**config.mk**
```make
export PLATFORM = asap7
export DESIGN_NAME = pipe_stage_reg
export DESIGN_NICKNAME = d
export VERILOG_FILES = /design/src/rtl/pipe_stage_reg.sv
export SDC_FILE = /design/constraint.sdc
export NUM_CORES = 1
export LEC_CHECK = 0
export BUFFER_PORTS_ARGS = -buffer_cell BUFx2_ASAP7_75t_R
export CORE_MARGIN = 1
export CORE_UTILIZATION = 50
export CORNER = BC
export DETAILED_ROUTE_END_ITERATION = 8
export MAX_ROUTING_LAYER = M5
export PLACE_DENSITY = 0.74
export SLEW_MARGIN = 20
export SYNTH_ARGS = -nofsm -noshare
export SYNTH_HDL_FRONTEND = slang
export SYNTH_SLANG_ARGS = --single-unit
export TNS_END_PERCENT = 10
```
**constraint.sdc**
```tcl
# times in ps, capacitances in fF
create_clock -name clk -period 310 [get_ports clk]
set_input_delay 15.5 -clock clk [delete_from_list [all_inputs] [get_ports clk]]
set_output_delay 15.5 -clock clk [all_outputs]
set_load 0.5 [all_outputs]
```
**src/rtl/pipe_stage_reg.sv**
```systemverilog
// Pipeline stage register: carries one payload + control bundle per beat between two pipeline stages.
// Latency: 1 cycle from an accepted beat into an empty stage to out_*; holds up to 2 beats when SKID=1.
// Backpressure: valid/ready on both sides. Stall freezes the stage, flush discards all held beats.
//
// Ports:
//   clk, reset          rising-edge clock, asynchronous active-low reset
//   in_valid/in_ready   upstream handshake; in_data/in_ctrl carry the beat
//   out_valid/out_ready downstream handshake; out_data/out_ctrl show the head beat
//   stall, flush        hazard hold and discard-to-bubble from the hazard/exception units
//   occupancy           number of held beats (0..2)
//   stall_cnt/flush_cnt saturating statistics counters
module pipe_stage_reg #(
   parameter int                 DATA_W      = 160,
   parameter int                 CTRL_W      = 32,
   parameter logic [CTRL_W-1:0]  CTRL_BUBBLE = '0,
   parameter int                 SKID        = 1,
   parameter int                 CNT_W       = 16
) (
   input  logic              clk,
   input  logic              reset,
   input  logic              in_valid,
   output logic              in_ready,
   input  logic [DATA_W-1:0] in_data,
   input  logic [CTRL_W-1:0] in_ctrl,
   input  logic              stall,
   input  logic              flush,
   output logic              out_valid,
   input  logic              out_ready,
   output logic [DATA_W-1:0] out_data,
   output logic [CTRL_W-1:0] out_ctrl,
   output logic [1:0]        occupancy,
   output logic [CNT_W-1:0]  stall_cnt,
   output logic [CNT_W-1:0]  flush_cnt
);

   // Head (main) entry drives the outputs; skid entry catches the beat that
   // arrives while the head is blocked downstream.
   logic              main_vld_q, main_vld_d;
   logic [DATA_W-1:0] main_dat_q, main_dat_d;
   logic [CTRL_W-1:0] main_ctl_q, main_ctl_d;
   logic              skid_vld_q, skid_vld_d;
   logic [DATA_W-1:0] skid_dat_q, skid_dat_d;
   logic [CTRL_W-1:0] skid_ctl_q, skid_ctl_d;

   // Low during reset and for the edge that releases it, so in_ready only
   // rises on the first clock edge after reset deasserts.
   logic              rdy_en_q;

   logic [CNT_W-1:0]  stall_cnt_q, stall_cnt_d;
   logic [CNT_W-1:0]  flush_cnt_q, flush_cnt_d;

   logic              emit;
   logic              accept;
   logic              stall_inc;
   logic              flush_inc;

   localparam logic [CNT_W-1:0] CNT_MAX = '1;

   assign emit = main_vld_q & out_ready & ~stall;

   // With a skid entry the ready path depends only on registered state plus
   // stall; without one it must look through to out_ready.
   generate
      if (SKID != 0) begin : g_rdy_skid
         assign in_ready = rdy_en_q & ~skid_vld_q & ~stall;
      end else begin : g_rdy_noskid
         assign in_ready = rdy_en_q & (~main_vld_q | (out_ready & ~stall)) & ~stall;
      end
   endgenerate

   assign accept = in_valid & in_ready;

   always_comb begin
      main_vld_d = main_vld_q;
      main_dat_d = main_dat_q;
      main_ctl_d = main_ctl_q;
      skid_vld_d = skid_vld_q;
      skid_dat_d = skid_dat_q;
      skid_ctl_d = skid_ctl_q;

      if (flush) begin
         // Data registers keep their contents; only valid and control are
         // scrubbed so the bubble is a guaranteed no-op downstream.
         main_vld_d = 1'b0;
         main_ctl_d = CTRL_BUBBLE;
         skid_vld_d = 1'b0;
      end else if (!stall) begin
         if (!main_vld_q || emit) begin
            if (skid_vld_q) begin
               // Older beat in skid advances first to keep FIFO order.
               main_vld_d = 1'b1;
               main_dat_d = skid_dat_q;
               main_ctl_d = skid_ctl_q;
               skid_vld_d = accept;
               if (accept) begin
                  skid_dat_d = in_data;
                  skid_ctl_d = in_ctrl;
               end
            end else if (accept) begin
               main_vld_d = 1'b1;
               main_dat_d = in_data;
               main_ctl_d = in_ctrl;
            end else begin
               main_vld_d = 1'b0;
               main_ctl_d = CTRL_BUBBLE;
            end
         end else if (accept) begin
            // Head blocked: in_ready guarantees the skid entry is free here.
            skid_vld_d = 1'b1;
            skid_dat_d = in_data;
            skid_ctl_d = in_ctrl;
         end
      end

      // Single-entry build: the skid flops are held constant and drop out.
      if (SKID == 0) begin
         skid_vld_d = 1'b0;
         skid_dat_d = '0;
         skid_ctl_d = CTRL_BUBBLE;
      end
   end

   // Stall together with flush counts as a flush only.
   assign stall_inc = stall & ~flush & main_vld_q;
   assign flush_inc = flush & (main_vld_q | skid_vld_q);

   always_comb begin
      stall_cnt_d = stall_cnt_q;
      flush_cnt_d = flush_cnt_q;
      if (stall_inc && (stall_cnt_q != CNT_MAX)) begin
         stall_cnt_d = stall_cnt_q + 1'b1;
      end
      if (flush_inc && (flush_cnt_q != CNT_MAX)) begin
         flush_cnt_d = flush_cnt_q + 1'b1;
      end
   end

   always_ff @(posedge clk or negedge reset) begin
      if (!reset) begin
         main_vld_q  <= 1'b0;
         main_dat_q  <= '0;
         main_ctl_q  <= CTRL_BUBBLE;
         skid_vld_q  <= 1'b0;
         skid_dat_q  <= '0;
         skid_ctl_q  <= CTRL_BUBBLE;
         rdy_en_q    <= 1'b0;
         stall_cnt_q <= '0;
         flush_cnt_q <= '0;
      end else begin
         main_vld_q  <= main_vld_d;
         main_dat_q  <= main_dat_d;
         main_ctl_q  <= main_ctl_d;
         skid_vld_q  <= skid_vld_d;
         skid_dat_q  <= skid_dat_d;
         skid_ctl_q  <= skid_ctl_d;
         rdy_en_q    <= 1'b1;
         stall_cnt_q <= stall_cnt_d;
         flush_cnt_q <= flush_cnt_d;
      end
   end

   assign out_valid = main_vld_q;
   assign out_data  = main_dat_q;
   // Masked so a bubble never exposes stale control downstream.
   assign out_ctrl  = main_vld_q ? main_ctl_q : CTRL_BUBBLE;
   assign occupancy = {1'b0, main_vld_q} + {1'b0, skid_vld_q};
   assign stall_cnt = stall_cnt_q;
   assign flush_cnt = flush_cnt_q;

endmodule

```
==> out/results.txt, run 1 <==
P per Cell Area: 13800 nW/um^2
DRC violations left: 0
Synth-to-layout area growth: 41.9%
Synth cell count leaders: 419 x DFFASRHQNx1, 231 x NOR2x1, 228 x INVx1, 197 x AO21x1, 162 x AOI21x1
Final wirelength: 7720 um
Internal cell power: 3.96 mW
Power share of the clock group: 27.7%
Critical path class: reg2reg
Fraction of layout instances using a drive strength above 1: 44.5%
Worst-skew pair later-pin latency: 72 ps
Sequential cell area: 159 sq um
Filler Cells Inserted: 2397
Post-DP HPWL: 4690 um
WP data required: 364 ps
Mapped Cells: 1845
Placer Congestion: 0.639
Worst Path Max Fanout: 91
Final Net Count: 3652
Routed wire per std cell: 2.12 um
First-pass GRT wire length: 11300 um
Arrival time worst endpoint: 324 ps
Final hold violations: 0
CTS clk-pin slew, worst paths: 16 ps
TritonCTS Sinks: 419
Worst slew pin tran: 221 ps
Multi-input logic area: 108 sq um
Sw frac: 29.6%
Starting Density: 50.6%
Overflow after GRT: 0
Reg-to-Reg End: out_data[21]
I/O Buffers: 425
Clock buffer count from CTS: 23
Pin count of the biggest net entering global routing: 121
Vias in the first global route: 21700
Vias: 24500
Avg Vias per Cell: 6.73
Area leader, netlist: DFFASRHQNx1
Worst setup margin: 40.3 ps
RR Startpoint: skid_vld_q
Post-synth ARST share: 100%
Row cnt: 88
Synth warn: 1
Total negative slack: 0 ps
IO Count: 426
RSZ-0062 raised after global routing: false
Ant diodes: 0
Full die area: 675 sq um
Cell variety after synth: 28
Worst R2R Path Depth: 4
Post-synthesis sequential area ratio: 55.2%
Tot GR Track Use: 16.3%
Min Tclk post-route: 270 ps
Pre-CTS WS: 69.7 ps
Skew final: 8.44 ps
Pre-antenna DRT Iters: 4
Area contributors post-synth: DFFASRHQNx1 55%, NOR2x1 7.0%, AOI21x1 6.6%, OA211x2 6.5%, AO21x1 6.0%
Antenna viol nets, final: 0
Most used DFF post-synth: DFFASRHQNx1
Area of the core: 568 sq um
Die X: 26.0 um
Avg Synthesized Cell Area: 0.156 sq um
Top-count cell post-synth: DFFASRHQNx1
Starting DRT DRC Count: 641
Status: finished, final reports clean
Max-cap violations: 0
Worst hold path class: in2async
Fin. max-slew vios: 0
H-tree depth: 1
Slew HR: 30.8%
Sw Pwr: 1.67 mW
Setup violators final: 0
Fmax: 3710 MHz
DIE HEIGHT: 26.0 um
Critical path launch point type: flop
Area share of the largest cell type after synthesis: 55.2%
Leakage Power: 226 nW
Sequential Power Share: 46.8%
Fin crit share: 87.0%
CTS max path bufs: 3
CTS root buf: BUFx8
Combinational share of power: 25.5%
Worst vdd ir: 5780 uV
TritonCTS clock tree: done
Mapped cell area: 288 sq um
FF+latch count, synth: 419
Critical Path End Type: flop
Internal reg-to-reg setup slack: 40 ps
[critical path, stage by stage (launching register included)]
cell	delay (ps)
DFFASRHQNx1	56
BUFx6f	28
BUFx6f	32
OA211x2	49
AOI21x1	10
[layout make-up]
class                   instances  share of cell area, %
flip-flops and latches        419                   38.9
repair buffers               1301                   23.8
well taps                     176                   1.26
multi-input cells            1060                   26.6
tie cells                     420                   4.50
inverters                     229                   2.46
clock inverters                 7                  0.222
clock buffers                  34                   2.19
[kinds of logic after synthesis]
group / Yosys count / share of synthesized area (%)
flops: 419 / 55.2
buf+inv: 365 / 7.04
compound gates: 597 / 22.9
xor+xnor: 24 / 1.35
other cells: 1 / 0.0152
simple gates: 439 / 13.5
[metrics by stage]
step                util, %  power (mW)  std cells  area (sq um)  hold WS, ps
floorplan                 -        3.26       2264           306        -1.40
global placement       59.4        3.76       2781           338         30.5
detailed placement     59.4        3.78       2781           338         31.2
CTS                    68.4        5.52       3389           389        -42.8
global route           71.8        5.77       3646           408         1.33
finish                 71.8        5.63       3646           408         1.77
[how the worst max path moves through the flow]
stage / startpoint / end / slack, ps
detailed placement: skid_vld_q / out_data[28] / 70
CTS: out_valid / occupancy[0] / 59
global placement: skid_vld_q / out_data[24] / 74
finish: skid_vld_q / out_data[21] / 40
global route: skid_vld_q / out_data[9] / 43
floorplan: flush_cnt[2] / flush_cnt[14] / 83
[flip-flops by register name, summed over array words and instances, names as in the netlist]
signal and flops:
out_valid 1, flush_cnt 16, skid_ctl_q 32, rdy_en_q 1
stall_cnt 16, skid_dat_q 160, main_ctl_q 32, out_data 160
skid_vld_q 1
[routing by layer]
metal / part of all wire [%] / track usage [%] / wire length [um] / up-vias
M1: - / - / - / 8858
M2: 31 / 28.8 / 2380 / 13200
M3: 52 / 26.3 / 4000 / 2127
M4: 13 / 3.46 / 1020 / 312
M5: 4.0 / 2.79 / 305 / 0
M6: 0 / - / 0 / 0
M7: 0 / - / 0 / -
[power by group through the flow]
stage                     logic (mW)  clock network, mW  registers, mW
after global routing            1.51               1.62           2.65
after detailed placement        1.11                  0           2.67
after floorplan                0.634                  0           2.63
after global placement          1.10                  0           2.66
after CTS                       1.33               1.57           2.63
final                           1.44               1.56           2.63
[repair_timing]
action,CTS,global route
endpoints found under the setup margin,0,0
setup buffers,0,0
hold endpoints to repair,514,325
hold buffers,567,256
[cells in the final DEF (no fill, tap or decap)]
cell type | Yosys | final
BUFx2 | 116 | 1248
TIEHIx1 | 1 | 420
DFFASRHQNx1 | 419 | 419
NOR2x1 | 231 | 231
INVx1 | 228 | 228
AO21x1 | 197 | 196
AOI21x1 | 162 | 162
OA211x2 | 161 | 161
NAND2x1 | 160 | 160
AOI22x1 | 32 | 32
OAI22x1 | 32 | 32
BUFx3 | 20 | 32
XNOR2x2 | 21 | 21
BUFx16f | 0 | 21
BUFx6f | 0 | 20
OR3x1 | 15 | 15
OR4x1 | 13 | 13
OAI21x1 | 10 | 10
BUFx8 | 0 | 9
OR2x2 | 7 | 7
AND2x2 | 5 | 5
BUFx12 | 0 | 5
INVx5 | 0 | 4
OA21x2 | 3 | 3
OR5x1 | 3 | 3
XNOR2x1 | 2 | 2
INVx3 | 0 | 2
XOR2x2 | 1 | 1
AND3x1 | 1 | 1
INVx2 | 1 | 1
AO21x2 | 0 | 1
AND4x1 | 1 | 1
NOR3x1 | 1 | 1
OR5x2 | 1 | 1
OR3x2 | 1 | 1
CKINVDCx10 | 0 | 1
(Power assumes the default switching activity.)
==> run 2, diff against run 1 <==
Settings changed: CORE_UTILIZATION 50 to 25, PLACE_DENSITY 0.74 to unset.
==> run 2 against run 1 <==
Register-to-register slack lost 8 ps. Clock-buffer cell count stayed put. First-iteration DRC count is 8.0% lower. Maximum frequency down 7.2%. Sequential power barely moved. Design area rose by 4.3%. Utilization shrank 35 points. Global-route usage shrank 7.3 points. Sequential share of layout area shrank 1.6 points. Final cell count rose by 8.7%. Die area grew 91%. Total power increased by 1.2%. Critical path type is now reg2out.
==> out/results.txt, run 2 (synthesis gave the netlist of run 1 again) <==
GRT M2 Usage: 16.7% (-12 points)
DR WL M3: 3980 um (-0.67%)
Overflow after GRT: 0 (unchanged)
Max-cap violations: 0 (unchanged)
Pin count of the biggest net entering global routing: 70 (-42%)
Skew final: 9.69 ps (+1.25 ps)
Resized Gates After CTS: 0
Tot GR Track Use: 9.05% (-7.3 points)
TritonCTS clock tree: done
Fin. max-slew vios: 0 (unchanged)
Starting Density: 25.2% (-25 points)
Status: finished, final reports clean
GRT Max-Usage Layer: M2
Setup violators final: 0 (unchanged)
First-pass GRT wire length: 11700 um (+4.1%)
Final Net Count: 3829 (+4.8%)
Post-CTS setup repair buffer count: 0 (unchanged)
Fraction of layout instances using a drive strength above 1: 47.2% (+2.7 points)
Slowest-stage cell, CP: DFFASRHQNx1
CP max stage delay: 62 ps (+6 ps)
Worst slew pin tran: 169 ps (-52.9 ps)
Leading cell types in the layout, fill and taps excluded: 1413 x BUFx2, 420 x TIEHIx1, 419 x DFFASRHQNx1
Final non-filler cell total: 3962 (+8.7%)
Leakage Power: 236 nW (+4.4%)
CTS root buf: BUFx8
Grt M3 use: 13.7% (-13 points)
Die X: 35.9 um (+38%)
RSZ-0062 raised after global routing: false
Overall power: 5.70 mW (+1.2%)
Most frequent CP cell: BUFx3
DIE HEIGHT: 35.9 um (+38%)
Worst setup margin: 19.4 ps (-20.9 ps)
Min Tclk post-route: 291 ps (+20.9 ps)
Largest delay share family, worst path: buffers and inverters
Final hold violations: 0 (unchanged)
Worst Path Max Fanout: 32 (-65%)
Worst vdd ir: 5600 uV (-3.1%)
Vias: 24500 (+0.012%)
Critical path buffers and inverters: 3 (+1)
Clock buffer count from CTS: 24 (+4.3%)
Final wirelength: 8120 um (+5.2%)
Worst-path cell chain: BUFx3 -> BUFx3 -> AND3x1 -> BUFx2
Critical path launch point type: flop
Fmax: 3440 MHz (-7.2%)
Commonest non-fill, non-tap cell in the layout: BUFx2
WP data required: 295 ps (-70 ps)
M4 WL post-DR: 788 um (-23%)
Vias in the first global route: 20800 (-4.4%)
Antenna viol nets, final: 0 (unchanged)
Multi-input logic area: 108 sq um (unchanged)
Worst hold path class: in2async
Post-Route Utilization: 37.2% (-35 points)
M4 Use GR: 2.17% (-1.3 points)
Routed wire per std cell: 2.05 um (-3.2%)
DRC violations left: 0 (unchanged)
P per Cell Area: 13400 nW/um^2 (-2.9%)
Filler Cells Inserted: 5132 (+110%)
Post-DP HPWL: 5220 um (+11%)
TritonCTS Sinks: 419 (unchanged)
Starting DRT DRC Count: 590 (-8.0%)
Slew HR: 47.3% (+17 points)
Total negative slack: 0 ps (unchanged)
Pre-antenna DRT Iters: 4 (unchanged)
Ant diodes: 0 (unchanged)
Pre-CTS WS: 50.1 ps (-19.7 ps)
CTS clk-pin slew, worst paths: 14 ps (-2 ps)
Fin crit share: 93.7% (+6.8 points)
Synth-to-layout area growth: 47.9%
Placer Congestion: 0.596 (-6.7%)
I/O Buffers: 425 (unchanged)
Post-route cell area: 425 sq um (+4.3%)
Critical path class: reg2out
Inst Count DP: 2930 (+5.4%)
CTS max path bufs: 3 (unchanged)
Arrival time worst endpoint: 275 ps (-49 ps)
H-tree depth: 1 (unchanged)
Worst-skew pair later-pin latency: 78 ps (+6 ps)
Row cnt: 125 (+42%)
Worst hold slack: 2.24 ps (+0.475 ps)
Area of the core: 1140 sq um (+100%)
Full die area: 1290 sq um (+91%)
Critical Path End Type: output pin
Wl on M2: 3050 um (+28%)
IO Count: 426 (unchanged)
Avg Vias per Cell: 6.19 (-8.0%)
Placed Area: 343 sq um (+1.6%)
Sequential cell area: 159 sq um (unchanged)
## run 2: per-layer routing
metal / vias up / share of wire (%)
M1: 9213 / -
M4: 307 / 9.7
M3: 1425 / 49
M2: 13600 / 38
M7: - / 0
M5: 0 / 3.7
M6: 0 / 0
## run 2: area by class of cell
cell class / instances / share of cell area [%]
Tie cell: 420 / 4.32
Clock inverter: 10 / 0.189
Timing Repair Buffer: 1477 / 26.0
Inverter: 229 / 2.36
Multi-Input combinational cell: 1060 / 25.5
Tap cell: 313 / 2.15
Clock buffer: 34 / 2.13
Sequential cell: 419 / 37.4
## run 2: final timing paths
check | from | to | cells past startpoint | slack (ps)
hold reg to reg | out_data[7] | out_data[7] | 1 | 39
min in group clk | in_data[144] | skid_dat_q[144] | 6 | 2
setup / recovery | skid_vld_q | in_ready | 4 | 19
setup reg to reg | skid_vld_q | skid_dat_q[149] | 6 | 33
hold / removal | reset | skid_ctl_q[9] | 5 | 2
max in group asynchronous | reset | skid_dat_q[78] | 6 | 191
## run 2: repair_timing
item	4_1_cts	5_1_grt
endpoints found under the setup margin	0	0
hold endpoints to repair	676	332
hold buffers	598	389
## run 2: worst min-delay path: cells and delay by family
family                 cells  cell delay (ps)
buffers and inverters      5               81
## run 2: where the power goes
part / switching (mW) / internal, mW
Combinational: 0.626 / 0.844
Sequential: 0.302 / 2.32
Clock: 0.763 / 0.838
Total: 1.69 / 4.01
==> run 3, diff against run 2 <==
Settings changed: CORE_UTILIZATION 25 to 55, PLACE_DENSITY set to 0.8.
==> run 3 against run 2 <==
Clock skew is 2.3 ps lower. Design area down 4.4%. Sequential power about the same. Die area shrank 52%. Highest routed layer unchanged. Critical path depth grew 1. Sequential share of layout area rose by 1.7 points. Total power decreased by 2.4%. Global-route usage rose by 9.1 points. Via count rose by 4.7%.
==> out/results.txt, run 3 (synthesis gave the netlist of run 1 again) <==
Row cnt: 84 (-33%)
CTS clk-pin slew, worst paths: 17 ps (+3 ps)
Worst setup margin: 22.6 ps (+3.22 ps)
Critical path buffers and inverters: 2 (-1)
Pin count of the biggest net entering global routing: 97 (+39%)
DIE HEIGHT: 24.9 um (-31%)
P per Cell Area: 13700 nW/um^2 (+2.1%)
Starting Density: 55.6% (+30 points)
Full die area: 618 sq um (-52%)
Filler Cells Inserted: 1831 (-64%)
Worst hold path class: in2reg
Pre-CTS WS: 45.6 ps (-4.46 ps)
Placer Congestion: 0.621 (+4.2%)
Placed Area: 337 sq um (-1.9%)
Vias: 25700 (+4.7%)
Max-cap violations: 0 (unchanged)
Starting DRT DRC Count: 776 (+32%)
Largest delay share family, worst path: compound AO/OA/AOI/OAI gates
Routed wire per std cell: 2.32 um (+13%)
Total negative slack: 0 ps (unchanged)
Slew HR: 36.8% (-11 points)
Slowest-stage cell, CP: DFFASRHQNx1
Final Net Count: 3657 (-4.5%)
Die X: 24.9 um (-31%)
Skew final: 7.34 ps (-2.35 ps)
TritonCTS clock tree: done
Arrival time worst endpoint: 341 ps (+66 ps)
Inst Count DP: 2768 (-5.5%)
Most frequent CP cell: AOI21x1
Ant diodes: 0 (unchanged)
Fin crit share: 92.7% (-1.0 points)
Post-Route Utilization: 78.7% (+41 points)
CP max stage delay: 56 ps (-6 ps)
Antenna viol nets, final: 0 (unchanged)
Leakage Power: 225 nW (-4.6%)
Worst-path cell chain: BUFx3 -> AOI21x1 -> BUFx6f -> OA211x2 -> AOI21x1
WP data required: 364 ps (+69 ps)
Setup violators final: 0 (unchanged)
Commonest non-fill, non-tap cell in the layout: BUFx2
Critical path launch point type: flop
TritonCTS Sinks: 419 (unchanged)
DRC violations left: 0 (unchanged)
Overall power: 5.56 mW (-2.4%)
Worst Path Max Fanout: 58 (+81%)
Min Tclk post-route: 287 ps (-3.22 ps)
Fraction of layout instances using a drive strength above 1: 44.5% (-2.7 points)
Final non-filler cell total: 3639 (-8.2%)
IO Count: 426 (unchanged)
CTS max path bufs: 3 (unchanged)
H-tree depth: 1 (unchanged)
Vias in the first global route: 22000 (+5.7%)
Worst vdd ir: 5740 uV (+2.6%)
Worst hold slack: 2.12 ps (-0.121 ps)
Avg Vias per Cell: 7.06 (+14%)
Synth-to-layout area growth: 41.4%
Area of the core: 517 sq um (-55%)
Pre-antenna DRT Iters: 6 (+2)
Overflow after GRT: 0 (unchanged)
Post-DP HPWL: 4610 um (-12%)
Fin. max-slew vios: 0 (unchanged)
Final wirelength: 8440 um (+4.0%)
Critical path class: reg2reg
First-pass GRT wire length: 11400 um (-2.8%)
Post-route cell area: 407 sq um (-4.4%)
Critical Path End Type: flop
CTS root buf: BUFx8
Fmax: 3480 MHz (+1.1%)
Clock buffer count from CTS: 22 (-8.3%)
Worst-skew pair later-pin latency: 73 ps (-5 ps)
Leading cell types in the layout, fill and taps excluded: 1260 x BUFx2, 420 x TIEHIx1, 419 x DFFASRHQNx1
RSZ-0062 raised after global routing: false
Worst slew pin tran: 202 ps (+33.8 ps)
I/O Buffers: 425 (unchanged)
Tot GR Track Use: 18.1% (+9.1 points)
Status: finished, final reports clean
Final hold violations: 0 (unchanged)
run 3: cell count changes in the layout (fill, tap and decap cells not counted), sizes merged:
cell  previous run  this run
INV            239       234
BUF           1511      1338
run 3: layout make-up:
cell class                 instances  area (sq um)  share of cell area (%)
clock buffer                      31          8.15                    2.00
clock inverter                     5         0.394                  0.0968
inverter                         229          10.0                    2.47
multi-input combinational       1060           108                    26.7
sequential                       419           159                    39.1
tap                              168          4.90                    1.21
tie                              420          18.4                    4.52
timing repair buffer            1307          97.4                    24.0
run 3: worst min-delay path: stages:
cell and delay [ps]:
BUFx2 10, BUFx2 17, OR3x1 22, OAI21x1 8
AND2x2 14
run 3: power by group:
part / internal, mW / total (mW) / switching (mW)
Combinational: 0.810 / 1.46 / 0.649
Clock: 0.743 / 1.46 / 0.717
Sequential: 2.32 / 2.64 / 0.318
run 3: final timing paths:
kind	start	end	slack [ps]	depth (start not counted)
worst max register to register	skid_vld_q	out_data[45]	23	5
max in group asynchronous	reset	skid_dat_q[87]	240	5
worst min-delay path	flush	stall_cnt[1]	2	5
min in group asynchronous	reset	out_data[99]	5	5
worst min register to register	out_data[141]	out_data[141]	39	1
worst max-delay path	skid_vld_q	out_data[45]	23	5
run 3: layer usage:
metal  wire (um)  part of all wire [%]  GRT usage (%)  up-vias
M7             0                     0              -        -
M6             0                     0              -        0
M5           374                   4.4           3.19        0
M4          1230                    15           3.56      376
M3          4500                    53           29.7     2676
M2          2340                    28           31.6    13800
M1             -                     -              -     8864
run 3: repair_timing:
| action | in CTS | in global routing |
|---|---|---|
| endpoints found under the hold margin | 490 | 340 |
| setup buffers | 0 | 0 |
| hold buffers | 563 | 271 |
